--- src/rtl/fetch_unit.sv ---
// Fetch stage: owns the PC, issues in-order imem reads and queues returned words.
// Wrong-path responses after a Decode redirect are counted out and discarded.
module fetch_unit #(
  parameter logic [31:0] RESET_PC = 32'h00100000,
  parameter int unsigned DEPTH    = 2
) (
  input  logic        clk,
  input  logic        rst_n,
  input  logic        StallF,
  input  logic        PCSrcD,
  input  logic [31:0] PCBranchD,
  output logic        imem_req,
  output logic [31:0] imem_addr,
  input  logic        imem_gnt,
  input  logic        imem_rvalid,
  input  logic [31:0] imem_rdata,
  output logic [31:0] InstrF,
  output logic [31:0] PCPlus4F,
  output logic        ValidF
);

  localparam int AW = (DEPTH > 1) ? $clog2(DEPTH) : 1;
  localparam int CW = $clog2(DEPTH + 1);
  localparam logic [CW:0] LIM = (CW+1)'(DEPTH);
  localparam logic [CW-1:0] FULL = CW'(DEPTH);

  logic [31:0]   r_fetch_pc;
  logic [31:0]   r_resp_pc;
  logic [31:0]   r_last_pc4;
  logic [CW-1:0] r_count;
  logic [CW-1:0] r_out;
  logic [CW-1:0] r_drop;
  logic [AW-1:0] r_rd_ptr;
  logic [AW-1:0] r_wr_ptr;
  logic [31:0]   r_data [DEPTH];
  logic [31:0]   r_tag  [DEPTH];

  logic          w_redir;
  logic          w_issue;
  logic          w_drop;
  logic          w_push;
  logic          w_pop;
  logic          w_valid;
  logic [CW:0]   w_inflight;
  logic [31:0]   w_head_pc4;

  assign w_redir    = PCSrcD & ~StallF;
  assign w_inflight = {1'b0, r_out} + {1'b0, r_count};
  assign imem_req   = rst_n & ~w_redir & (w_inflight < LIM);
  assign imem_addr  = r_fetch_pc;
  assign w_issue    = imem_req & imem_gnt;

  assign w_valid    = (r_count != '0);
  assign w_drop     = imem_rvalid & (r_drop != '0);
  assign w_push     = imem_rvalid & ~w_drop & ~w_redir;
  assign w_pop      = w_valid & ~StallF & ~w_redir;

  assign w_head_pc4 = r_tag[r_rd_ptr] + 32'd4;
  assign ValidF     = w_valid;
  assign InstrF     = w_valid ? r_data[r_rd_ptr] : 32'd0;
  assign PCPlus4F   = w_valid ? w_head_pc4 : r_last_pc4;

  always_ff @(posedge clk or negedge rst_n) begin
    if (!rst_n) begin
      r_fetch_pc <= RESET_PC;
      r_resp_pc  <= RESET_PC;
      r_last_pc4 <= RESET_PC;
      r_count    <= '0;
      r_out      <= '0;
      r_drop     <= '0;
      r_rd_ptr   <= '0;
      r_wr_ptr   <= '0;
    end else begin
      if (w_valid)
        r_last_pc4 <= w_head_pc4;
      if (w_redir) begin
        // everything still in flight belongs to the wrong path
        r_fetch_pc <= PCBranchD;
        r_resp_pc  <= PCBranchD;
        r_count    <= '0;
        r_rd_ptr   <= '0;
        r_wr_ptr   <= '0;
        r_out      <= r_out - CW'(imem_rvalid);
        r_drop     <= r_out - CW'(imem_rvalid);
      end else begin
        if (w_issue)
          r_fetch_pc <= r_fetch_pc + 32'd4;
        r_out <= r_out + CW'(w_issue) - CW'(imem_rvalid);
        if (w_drop)
          r_drop <= r_drop - CW'(1);
        if (w_push) begin
          r_wr_ptr  <= r_wr_ptr + AW'(1);
          r_resp_pc <= r_resp_pc + 32'd4;
        end
        if (w_pop)
          r_rd_ptr <= r_rd_ptr + AW'(1);
        r_count <= r_count + CW'(w_push) - CW'(w_pop);
      end
    end
  end

  always_ff @(posedge clk) begin
    if (w_push) begin
      r_data[r_wr_ptr] <= imem_rdata;
      r_tag[r_wr_ptr]  <= r_resp_pc;
    end
  end

  a_no_overflow: assert property (
    @(posedge clk) disable iff (!rst_n)
    w_push |-> (r_count != FULL));

endmodule

--- config.mk ---
export PLATFORM = asap7
export DESIGN_NAME = fetch_unit
export DESIGN_NICKNAME = d
export VERILOG_FILES = /design/src/rtl/fetch_unit.sv
export SDC_FILE = /design/constraint.sdc
export NUM_CORES = 1
export LEC_CHECK = 0
export BUFFER_PORTS_ARGS = -buffer_cell BUFx2_ASAP7_75t_R
export CELL_PAD_IN_SITES_DETAIL_PLACEMENT = 1
export CELL_PAD_IN_SITES_GLOBAL_PLACEMENT = 1
export CORE_MARGIN = 1
export CORE_UTILIZATION = 25
export CORNER = BC
export DETAILED_ROUTE_END_ITERATION = 10
export GPL_TIMING_DRIVEN = 0
export HOLD_SLACK_MARGIN = 12.0
export PLACE_DENSITY_LB_ADDON = 0.1
export SYNTH_ARGS = -nofsm -noshare
export SYNTH_HDL_FRONTEND = slang
export SYNTH_SLANG_ARGS = --single-unit
export TNS_END_PERCENT = 10
--- constraint.sdc ---
# times in ps, capacitances in fF
create_clock -name clk -period 620 [get_ports clk]
set_clock_uncertainty 20 [all_clocks]
set_input_delay 93 -clock clk [delete_from_list [all_inputs] [get_ports clk]]
set_output_delay 93 -clock clk [all_outputs]
set_load 0.5 [all_outputs]
==> key figures, run 1 <==
Status
  • Status: finished, final reports clean

Run
  • Max_cap viols: 0

Clock tree
  • CTS tree: built
  • Clock Sinks: 230
  • CTS max path bufs: 3
  • CTS buffer count: 15
  • H-tree Lvls: 1
  • Worst-skew pair later-pin latency: roughly 64 ps
  • Post_cts resized: 0
  • Post-CTS Hold Fix Bufs: 0
  • Root buf cell: BUFx8
  • Setup repair bufs after CTS: 0
  • Clock transition at path regs: 14 ps

Place
  • Post-DP HPWL: 3855 um
  • Placer Congestion: 0.5373
  • DP Area: between 150 and 200 um2
  • Count of input and output buffers: 164

Power
  • Combinational power share: 45.0%
  • Cell Pwr Density: around 14000 nW/um2
  • Leakage: ~0.11 uW
  • Flop pwr share: 38.7%
  • Clock power frac: approximately 16%
  • Net Switching: 1028 uW
  • Sw frac: 35.25%
  • Total power draw: 2917 uW
  • Internal Power: 1888 uW
  • VDD IR max: 3263 uV

Worst setup path
  • FF-to-FF path depth: 8
  • Reg-to-reg critical path startpoint: r_rd_ptr$_DFFE_PN0P_
  • Reg2reg end: r_last_pc4[20]$_DFF_PN1_
  • CP max FO: 10
  • WP data required: 507 ps
  • CP Cell Sequence: INVx2 > BUFx6f > AO21x1 > OR4x1 > BUFx3 > OR5x1 > XOR2x2 > OA21x2 > BUFx2
  • Buffer and inverter count on the worst path: 4
  • Critical Path AT: 344 ps
  • Slowest CP cell: DFFASRHQNx1
  • Critical Path Start: r_rd_ptr$_DFFE_PN0P_
  • Crit end category: primary output
  • CP peak stage delay: between 50 and 60 ps
  • CP Class: reg2out
  • Worst Setup Start Kind: flop
  • CP top delay family: buffers and inverters
  • Internal reg-to-reg setup slack: 316 ps

Floorplanning
  • Row count: 96
  • Initial Utilization: approximately a quarter
  • Boundary pin count: 168
  • Die Height: 28.20 um
  • Die W: between 20 and 30 um
  • Die ar.: 795.1 um2
  • Core ar.: 677.4 um2

Cells and area
  • Final instance area: 201.6 um2
  • # diodes: 0
  • Area Growth Syn to Fin: 17.49%
  • Ratio of cells with drive above 1 in the final layout: between 30% and 40%
  • Nets: 1604

STA
  • Hold_ws: 14.44 ps
  • Final Hold Vio Count: 0
  • Slew Viols, Final: 0
  • Crit path time final: 457.1 ps
  • Max_slew headroom: a little over two thirds
  • Least-Margin Pin Slew: 95.73 ps
  • Setup_tns: 0 ps
  • Final worst-path cycle share: 73.72%
  • Fmax: 2188 MHz
  • Setup-failing EPs final: 0
  • Setup repair after global routing missed its margin: false

Logic synthesis
  • Synth warn: 1
  • Post-synth ARST share: 44.35%
  • Mapped cell area: 171.6 um2
  • Count leader, synth: AO21x1
  • Top FF cell, synth: DFFHQNx1
  • Main area contributors after synthesis: DFFASRHQNx1 (23%), DFFHQNx1 (22%), AO21x1 (8.0%), AND2x2 (5.3%), AOI21x1 (4.2%)
  • Synth cell types: 35
  • Yosys reg bits: 230
  • Synth top area share: 22.54%
  • Commonest cells post-synth: AO21x1 (157), DFFHQNx1 (128), AND2x2 (103)
  • Dominant cell type by area after synthesis: DFFASRHQNx1
  • Post-synthesis sequential area ratio: 44.29%
  • Synth Instances: 1250
  • Syn avg cell area: 0.1373 um2

Routing
  • Vias per Instance: 6.993
  • Drt pass-1 iters: 4
  • Via Count: 12460
  • DRT iter0 DRCs: 223
  • Total routed wirelength: 5079 um
  • Routed length per placed instance: 2.850 um
  • ANT nets after route: 0
  • # DRC: 0

Worst hold path
  • Hold Crit Class: in2async

GRT
  • GRT Util Overall: 7.534%
  • Remaining global-route overflow: 0
  • First-pass GRT wire length: roughly 7400 um
  • Vias in the first global route: 11990
  • Largest net degree at the start of global routing: 40
-- how the worst max path moves through the flow --
| stage | end | slack (ps) | depth (start not counted) |
|---|---|---|---|
| after floorplan | PCPlus4F[20] | 271 | 7 |
| after global placement | imem_addr[29]$_DFFE_PN0P_ | 107 | 9 |
| after detailed placement | imem_addr[29]$_DFFE_PN0P_ | 225 | 10 |
| after CTS | PCPlus4F[29] | 156 | 8 |
| after global routing | PCPlus4F[29] | 149 | 8 |
| final | PCPlus4F[20] | 163 | 9 |
-- sequential cells by signal, indices dropped and copies added, names as in the netlist --
register / count
r_tag: 64
r_out: 2
r_drop: 2
imem_addr: 32
r_resp_pc: 30
r_data: 64
r_last_pc4: 32
r_rd_ptr: 1
r_count: 2
r_wr_ptr: 1
-- final cells by class --
cell class / count / area [um2]
Timing Repair Buffer: 166 / 12.61
Inverter: 87 / 3.849
Multi-Input combinational cell: 851 / 85.41
Sequential cell: 230 / 75.99
Tie cell: 102 / 4.461
Clock inverter: 4 / 0.2770
Clock buffer: 20 / 5.672
Tap cell: 241 / 7.028
Buffer: 81 / 6.284
Fill cell: 3689 / 475.9
-- per-stage QoR --
stage / util (%) / setup slack, ps / std cells
floorplan: - / 270.8 / 1351
global placement: 28.78 / 107.4 / 1756
detailed placement: 28.88 / 225.3 / 1758
CTS: 29.76 / 156.1 / 1782
global route: 29.76 / 149.5 / 1782
finish: 29.76 / 162.9 / 1782
-- power groups by stage --
stage          clock, uW  sequential, uW  combinational [uW]
3_3_place_gp           0            1150                1320
5_1_grt              499            1150                1390
4_1_cts              484            1130                1340
3_5_place_dp           0            1150                1330
2_1_floorplan          0            1120                1010
6_report             474            1130                1310
-- kinds of logic (layout without fill, tap and decap cells) --
| kind of cell | after synthesis | count (layout) | synth area share, % |
|---|---|---|---|
| AND/OR/NAND/NOR | 460 | 460 | 24.18 |
| AO/OA/AOI/OAI | 333 | 333 | 20.18 |
| flip-flops | 230 | 230 | 44.29 |
| buffers and inverters | 168 | 358 | 5.906 |
| XOR/XNOR | 58 | 58 | 5.421 |
| other | 1 | 102 | 0.02549 |
-- placed cells by master, fill, tap and decap left out, drive strengths merged, types with 66 or more instances in the layout --
| cell | count |
|---|---|
| TIEHI | 102 |
| OR3 | 76 |
| NAND2 | 66 |
| BUF | 267 |
| DFFHQN | 128 |
| AND3 | 70 |
| AO21 | 158 |
| DFFASRHQN | 102 |
| AND2 | 103 |
| INV | 91 |
-- layer usage --
metal  routed length [um]  global-route usage [%]  vias up  share of wire [%]
M4                    225                   1.355      115                4.4
M1                      -                       -     4723                  -
M2                   2368                   19.19     7186                 47
M7                      0                       0        -                  0
M3                   2330                   14.70      437                 46
M6                      0                       0        0                  0
M5                    155                   1.516        0                3.1
Note: power is estimated with default switching activity, not from simulation.
==> run 2, diff against run 1 <==
--- a/config.mk
+++ b/config.mk
@@ -5,6 +5,7 @@
 export SDC_FILE = /design/constraint.sdc
 export NUM_CORES = 1
 export LEC_CHECK = 0
+export ABC_AREA = 1
 export BUFFER_PORTS_ARGS = -buffer_cell BUFx2_ASAP7_75t_R
 export CELL_PAD_IN_SITES_DETAIL_PLACEMENT = 1
 export CELL_PAD_IN_SITES_GLOBAL_PLACEMENT = 1
==> constraint.sdc (replaced) <==
# times in ps, capacitances in fF
create_clock -name clk -period 396 [get_ports clk]
set_clock_uncertainty 20 [all_clocks]
set_input_delay 59.4 -clock clk [delete_from_list [all_inputs] [get_ports clk]]
set_output_delay 59.4 -clock clk [all_outputs]
set_load 0.5 [all_outputs]
==> key figures, run 2 <==
STA
  • Setup-failing EPs final: 0 (unchanged)
  • Crit path time final: 390.7 ps
  • Final worst-path cycle share: 98.65%
  • Least-Margin Pin Slew: 112.2 ps (+16.49 ps)
  • Fmax: 2560 MHz
  • Setup repair after global routing missed its margin: true
  • Final Hold Vio Count: 0 (unchanged)
  • Slew Viols, Final: 0 (unchanged)
  • Max_slew headroom: 64.93% (-5.2 points)

Cells and area
  • Ratio of cells with drive above 1 in the final layout: 34.21% (-0.77 points)
  • Most frequent cells in the layout: BUFx2 (423), NOR2x1 (271), NAND2x1 (235), AO21x1 (193), INVx1 (129)
  • Nets: 2267 (+41%)
  • Area Growth Syn to Fin: 25.93%
  • Sequential Area: 75.99 um2 (unchanged)
  • Top flop regs: r_data x64, r_tag x64
  • Footprint of the multi-input gates: 119.4 um2 (+40%)
  • Final instance area: 261.9 um2 (+30%)
  • Most common cell after layout, fill and taps aside: BUFx2
  • # diodes: 0 (unchanged)
  • Fillers: 4850 (+31%)

Power
  • Net Switching: 2412 uW (+130%)
  • Clock power frac: 14.3% (-1.9 points)
  • Flop pwr share: 31.2% (-7.5 points)
  • Internal Power: 3539 uW (+87%)
  • Cell Pwr Density: 22730 nW/um2 (+57%)
  • Total power draw: 5952 uW (+100%)
  • Sw frac: 40.53% (+5.3 points)
  • VDD IR max: 5145 uV (+58%)
  • Combinational power share: 54.4% (+9.4 points)
  • Leakage: 0.1462 uW (+29%)

Worst setup path
  • CP max FO: 10 (unchanged)
  • WP data required: 317 ps (-190 ps)
  • CP Class: reg2out
  • Crit end category: primary output
  • Critical Path AT: 311 ps (-33 ps)
  • Worst Setup Start Kind: flop

Place
  • Count of input and output buffers: 166 (+1.2%)
  • DP Area: 232.9 um2 (+19%)
  • Placer Congestion: 0.5806 (+8.1%)
  • Post-DP HPWL: 4971 um (+29%)

Logic synthesis
  • Syn avg cell area: 0.1245 um2 (-9.3%)
  • Post-synthesis sequential area ratio: 36.54% (-7.8 points)
  • XOR/XNOR share of the synthesized area: 1.416% (-4.0 points)
  • Dominant cell type by area after synthesis: DFFASRHQNx1
  • Adder-Cell Fraction of Synth Area: 0% (unchanged)
  • Synth Instances: 1671 (+34%)
  • Main area contributors after synthesis: DFFASRHQNx1 (19%), DFFHQNx1 (18%), NOR2x1 (12%), NAND2x1 (11%), AO21x1 (8.1%)
  • Top FF cell, synth: DFFHQNx1
  • Synth warn: 1 (unchanged)
  • Mapped cell area: 208.0 um2 (+21%)
  • Synth top area share: 18.59% (-3.9 points)
  • Count leader, synth: NOR2x1
  • Largest family of logic cells by synthesized area: simple AND/OR/NAND/NOR gates
  • Compound-Gate Fraction of Synth Area: 22.64% (+2.5 points)
  • Commonest cells post-synth: NOR2x1 (285), NAND2x1 (258), AO21x1 (193)
  • Post-synth ARST share: 44.35% (unchanged)
  • Synth cell types: 36 (+2.9%)
  • Simple-gate area share of the yosys netlist: 32.33% (+8.2 points)
  • Yosys reg bits: 230 (unchanged)

Floorplanning
  • Row count: 106 (+10%)
  • Die Height: 30.84 um (+9.4%)
  • Core ar.: 823.7 um2 (+22%)
  • Die ar.: 951.2 um2 (+20%)
  • Boundary pin count: 168 (unchanged)
  • Initial Utilization: 25.25% (-0.080 points)
  • Die W: 30.84 um (+9.4%)

GRT
  • First-pass GRT wire length: 9504 um (+29%)
  • Largest net degree at the start of global routing: 40 (unchanged)
  • Remaining global-route overflow: 0 (unchanged)
  • GRT Util Overall: 7.979% (+0.44 points)
  • Vias in the first global route: 15780 (+32%)

Routing
  • Routed length per placed instance: 2.593 um (-9.0%)
  • DRT iter0 DRCs: 191 (-14%)
  • ANT nets after route: 0 (unchanged)
  • Vias per Instance: 6.591 (-5.7%)
  • # DRC: 0 (unchanged)
  • Total routed wirelength: 6412 um (+26%)
  • Drt pass-1 iters: 4 (unchanged)
  • Via Count: 16300 (+31%)

Clock tree
  • CTS max path bufs: 3 (unchanged)
  • Clock Sinks: 230 (unchanged)
  • H-tree Lvls: 1 (unchanged)
  • CTS tree: built
  • Worst-skew pair later-pin latency: 68 ps (+4 ps)
  • CTS buffer count: 16 (+1)
  • Root buf cell: BUFx8
  • Clock transition at path regs: 14 ps (about the same)

Status
  • Status: finished, final reports clean

Worst hold path
  • Hold Crit Class: reg2reg

Run
  • Max_cap viols: 0 (unchanged)
run 2: stage by stage:
stage	setup WS [ps]	hold slack, ps	TNS (ps)	util, %	std cells
6_report	5.328	16.63	0	31.79	2473
5_1_grt	-9.495	14.90	-138.5	31.79	2473
4_1_cts	-1.205	12.15	-4.398	31.31	2453
3_5_place_dp	39.78	16.69	0	28.27	2206
3_3_place_gp	-62.81	16.61	-1652	28.19	2204
2_1_floorplan	109.6	13.61	0	-	1772
run 2: logic make-up after synthesis:
family                 Yosys count
AO/OA/AOI/OAI                  459
XOR/XNOR                        18
buffers and inverters          237
flip-flops                     230
other                            1
AND/OR/NAND/NOR                726
run 2: path summary, 6_finish.rpt:
check	from	end	slack, ps	depth (start not counted)
worst min-delay path	r_last_pc4[6]$_DFF_PN0_	r_last_pc4[6]$_DFF_PN0_	17	1
worst max-delay path	r_rd_ptr$_DFFE_PN0P_	PCPlus4F[18]	5	13
worst max register to register	imem_addr[2]$_DFFE_PN0P_	imem_addr[30]$_DFFE_PN0P_	106	9
worst min register to register	r_last_pc4[6]$_DFF_PN0_	r_last_pc4[6]$_DFF_PN0_	17	1
max in group asynchronous	rst_n	r_resp_pc[20]$_DFFE_PN1P_	246	7
min in group asynchronous	rst_n	r_last_pc4[25]$_DFF_PN0_	28	6
run 2: critical path, stage by stage, from the launching register on:
cell and delay, ps:
DFFASRHQNx1 44, BUFx6f 20, INVx5 10, BUFx12f 16, NAND2x1 12, NAND2x2 16
INVx2 12, NAND2x1 10, NOR2x1 14, NAND2x1 12, NOR2x1 18, OA21x2 21
AO21x1 17, BUFx2 14
run 2: per-layer routing:
layer	global-route usage (%)	wire length, um	vias up
M7	0	0	-
M6	0	0	0
M1	-	-	6340
M5	1.323	155	0
M3	16.19	3067	521
M4	1.317	248	122
M2	19.82	2940	9316
run 2: power by group through the flow:
stage / Clock [uW] / Sequential, uW / Combinational [uW]
after floorplan: 0 / 1840 / 2310
after global placement: 0 / 1890 / 2930
after detailed placement: 0 / 1890 / 2940
after CTS: 868 / 1860 / 3140
after global routing: 896 / 1890 / 3440
final: 851 / 1860 / 3240
run 2: cell type report:
class | count | share of cell area (%)
Multi-Input combinational cell | 1203 | 45.60
Sequential cell | 230 | 29.02
Timing Repair Buffer | 407 | 11.85
Buffer | 97 | 3.502
Tap cell | 266 | 2.962
Clock buffer | 24 | 2.550
Inverter | 140 | 2.416
Tie cell | 102 | 1.704
Clock inverter | 4 | 0.4064
run 2: repair_timing:
item                                    CTS  global route
resized for setup                        17            45
hold endpoints to repair                158             0
pin swaps                                40            59
hold buffers                            202             0
cloned                                    0             1
setup buffers                            17            19
endpoints found under the setup margin   16            22
==> run 3, diff against run 2 <==
--- a/config.mk
+++ b/config.mk
@@ -10,7 +10,7 @@
 export CELL_PAD_IN_SITES_DETAIL_PLACEMENT = 1
 export CELL_PAD_IN_SITES_GLOBAL_PLACEMENT = 1
 export CORE_MARGIN = 1
-export CORE_UTILIZATION = 25
+export CORE_UTILIZATION = 43
 export CORNER = BC
 export DETAILED_ROUTE_END_ITERATION = 10
 export GPL_TIMING_DRIVEN = 0
==> key figures, run 3 (synthesized netlist as in run 2, its figures left out) <==
Status
  • Status: finished, final reports clean

GRT
  • Largest net degree at the start of global routing: 53 (+33%)
  • Remaining global-route overflow: 0 (unchanged)
  • GRT Util Overall: 11.51% (+3.5 points)
  • Vias in the first global route: 15400 (-2.4%)
  • First-pass GRT wire length: 8507 um (-10%)

Clock tree
  • Clock Sinks: 230 (unchanged)
  • Root buf cell: BUFx8
  • CTS buffer count: 15 (-1)
  • CTS max path bufs: 3 (unchanged)
  • H-tree Lvls: 1 (unchanged)
  • CTS tree: built
  • Worst-skew pair later-pin latency: 65 ps (-2 ps)
  • Clock transition at path regs: 14 ps (about the same)

Cells and area
  • Final instance area: 250.6 um2 (-4.3%)
  • Ratio of cells with drive above 1 in the final layout: 31.18% (-3.0 points)
  • Non-Filler Instances: 2311 (-6.6%)
  • Fillers: 3537 (-27%)
  • Top flop regs: r_data x64, r_tag x64
  • Sequential Area: 75.99 um2 (unchanged)
  • Footprint of the multi-input gates: 118.0 um2 (-1.2%)
  • Most common cell after layout, fill and taps aside: BUFx2
  • Nets: 2211 (-2.5%)
  • # diodes: 0 (unchanged)
  • Area Growth Syn to Fin: 20.51%
  • Most frequent cells in the layout: BUFx2 (393), NOR2x1 (280), NAND2x1 (250), AO21x1 (193), INVx1 (132)

Place
  • Post-DP HPWL: 4278 um (-14%)
  • Count of input and output buffers: 166 (unchanged)
  • Placer Congestion: 0.5479 (-5.6%)
  • Placed insts: 2102 (-4.7%)
  • DP Area: 229.9 um2 (-1.3%)

Floorplanning
  • Die Height: 23.99 um (-22%)
  • Die ar.: 575.6 um2 (-39%)
  • Core ar.: 479.5 um2 (-42%)
  • Initial Utilization: 43.37% (+18 points)
  • Boundary pin count: 168 (unchanged)
  • Die W: 23.99 um (-22%)
  • Row count: 81 (-24%)

Worst setup path
  • CP max FO: 10 (unchanged)
  • Crit end category: primary output
  • CP Class: reg2out
  • CP Cell Sequence: BUFx6f > INVx4 > BUFx12f > NAND2x1 > NAND2x2 > NOR2x2 > NAND2x2 > INVx1 > NAND2x1 > NOR2x1 > NAND2x1 > NAND2x1 > AOI21x1 > BUFx2
  • Worst Setup Start Kind: flop
  • Critical Path AT: 309 ps (-2 ps)
  • CP dominant cell by count: NAND2x1
  • FF-to-FF path depth: 9 (unchanged)
  • CP peak stage delay: 45 ps (+2 ps)
  • WP data required: 317 ps (about the same)
  • Slowest CP cell: DFFASRHQNx1

Routing
  • ANT nets after route: 0 (unchanged)
  • Vias per Instance: 6.911 (+4.9%)
  • Total routed wirelength: 5582 um (-13%)
  • Routed length per placed instance: 2.415 um (-6.8%)
  • Drt pass-1 iters: 4 (unchanged)
  • Via Count: 15970 (-2.0%)
  • # DRC: 0 (unchanged)
  • DRT iter0 DRCs: 176 (-7.9%)

STA
  • Crit path time final: 388.3 ps (-2.343 ps)
  • Least-Margin Pin Slew: 108.0 ps (-4.244 ps)
  • Final worst-path cycle share: 98.06% (-0.59 points)
  • Slew Viols, Final: 0 (unchanged)
  • Setup-failing EPs final: 0 (unchanged)
  • Final Hold Vio Count: 0 (unchanged)
  • Fmax: 2575 MHz (+0.60%)
  • Setup repair after global routing missed its margin: true
  • Max_slew headroom: 66.25% (+1.3 points)

Power
  • Clock power frac: 12.6% (-1.7 points)
  • Flop pwr share: 32.9% (+1.7 points)
  • Sw frac: 40.99% (+0.46 points)
  • VDD IR max: 11630 uV (+130%)
  • Leakage: 0.1388 uW (-5.1%)
  • Net Switching: 2317 uW (-3.9%)
  • Internal Power: 3335 uW (-5.8%)
  • Cell Pwr Density: 22550 nW/um2 (-0.76%)
  • Combinational power share: 54.6% (+0.2 points)

Worst hold path
  • Hold Crit Class: in2reg
  • Hold path depth: 4 (+3)

Run
  • Max_cap viols: 0 (unchanged)
[run 3: stage by stage]
step / setup slack [ps] / setup TNS (ps) / power [uW] / util, % / hold WS, ps
floorplan: 109.6 / 0 / 4149 / - / 13.61
global route: -1.541 / -3.660 / 5867 / 52.27 / 12.11
finish: 7.671 / 0 / 5652 / 52.27 / 13.36
CTS: -1.001 / -1.979 / 5591 / 51.71 / 12.13
detailed placement: 64.81 / 0 / 4779 / 47.94 / 16.54
global placement: -37.68 / -853.3 / 4747 / 47.80 / 16.51
[run 3: path summary, 6_finish.rpt]
check | slack (ps) | startpoint | endpoint
hold / removal | 13 | imem_rdata[3] | r_data[1][3]$_DFFE_PP_
min in group asynchronous | 25 | rst_n | r_last_pc4[23]$_DFF_PN0_
hold reg to reg | 17 | r_last_pc4[16]$_DFF_PN0_ | r_last_pc4[16]$_DFF_PN0_
setup reg to reg | 114 | imem_addr[2]$_DFFE_PN0P_ | imem_addr[30]$_DFFE_PN0P_
setup / recovery | 8 | r_rd_ptr$_DFFE_PN0P_ | PCPlus4F[27]
max in group asynchronous | 239 | rst_n | imem_addr[20]$_DFFE_PN1P_
[run 3: what timing repair did]
action	in CTS	in global routing
endpoints found under the setup margin	5	17
endpoints found under the hold margin	171	0
hold buffers	164	0
pin swaps	4	34
setup buffers	0	20
resized for setup	4	17
[run 3: routing by layer]
metal	track usage (%)	up-vias	routed length (um)
M1	-	6223	-
M2	27.22	9044	2297
M3	24.90	601	2856
M4	1.881	104	299
M5	1.667	0	128
M6	0	0	0
M7	0	-	0
[run 3: worst max-delay path, delay by kind of cell, from the launching register on]
| family | cells | cell delay, ps |
|---|---|---|
| AND/OR/NAND/NOR | 8 | 105 |
| AO/OA/AOI/OAI | 1 | 14 |
| flip-flops | 1 | 45 |
| buffers and inverters | 5 | 72 |
[run 3: power groups by stage]
stage	combinational, uW	clock, uW	sequential, uW
final	3080	711	1860
after global routing	3240	741	1880
after CTS	3010	718	1860
after detailed placement	2900	0	1880
after global placement	2870	0	1880
after floorplan	2310	0	1840
[run 3: layout make-up]
type	instances	share of cell area (%)
multi-input combinational	1203	47.09
sequential	230	30.32
timing repair buffer	352	10.58
buffer	97	3.496
inverter	140	2.502
clock buffer	20	2.054
tap	162	1.885
tie	102	1.780
clock inverter	5	0.2909
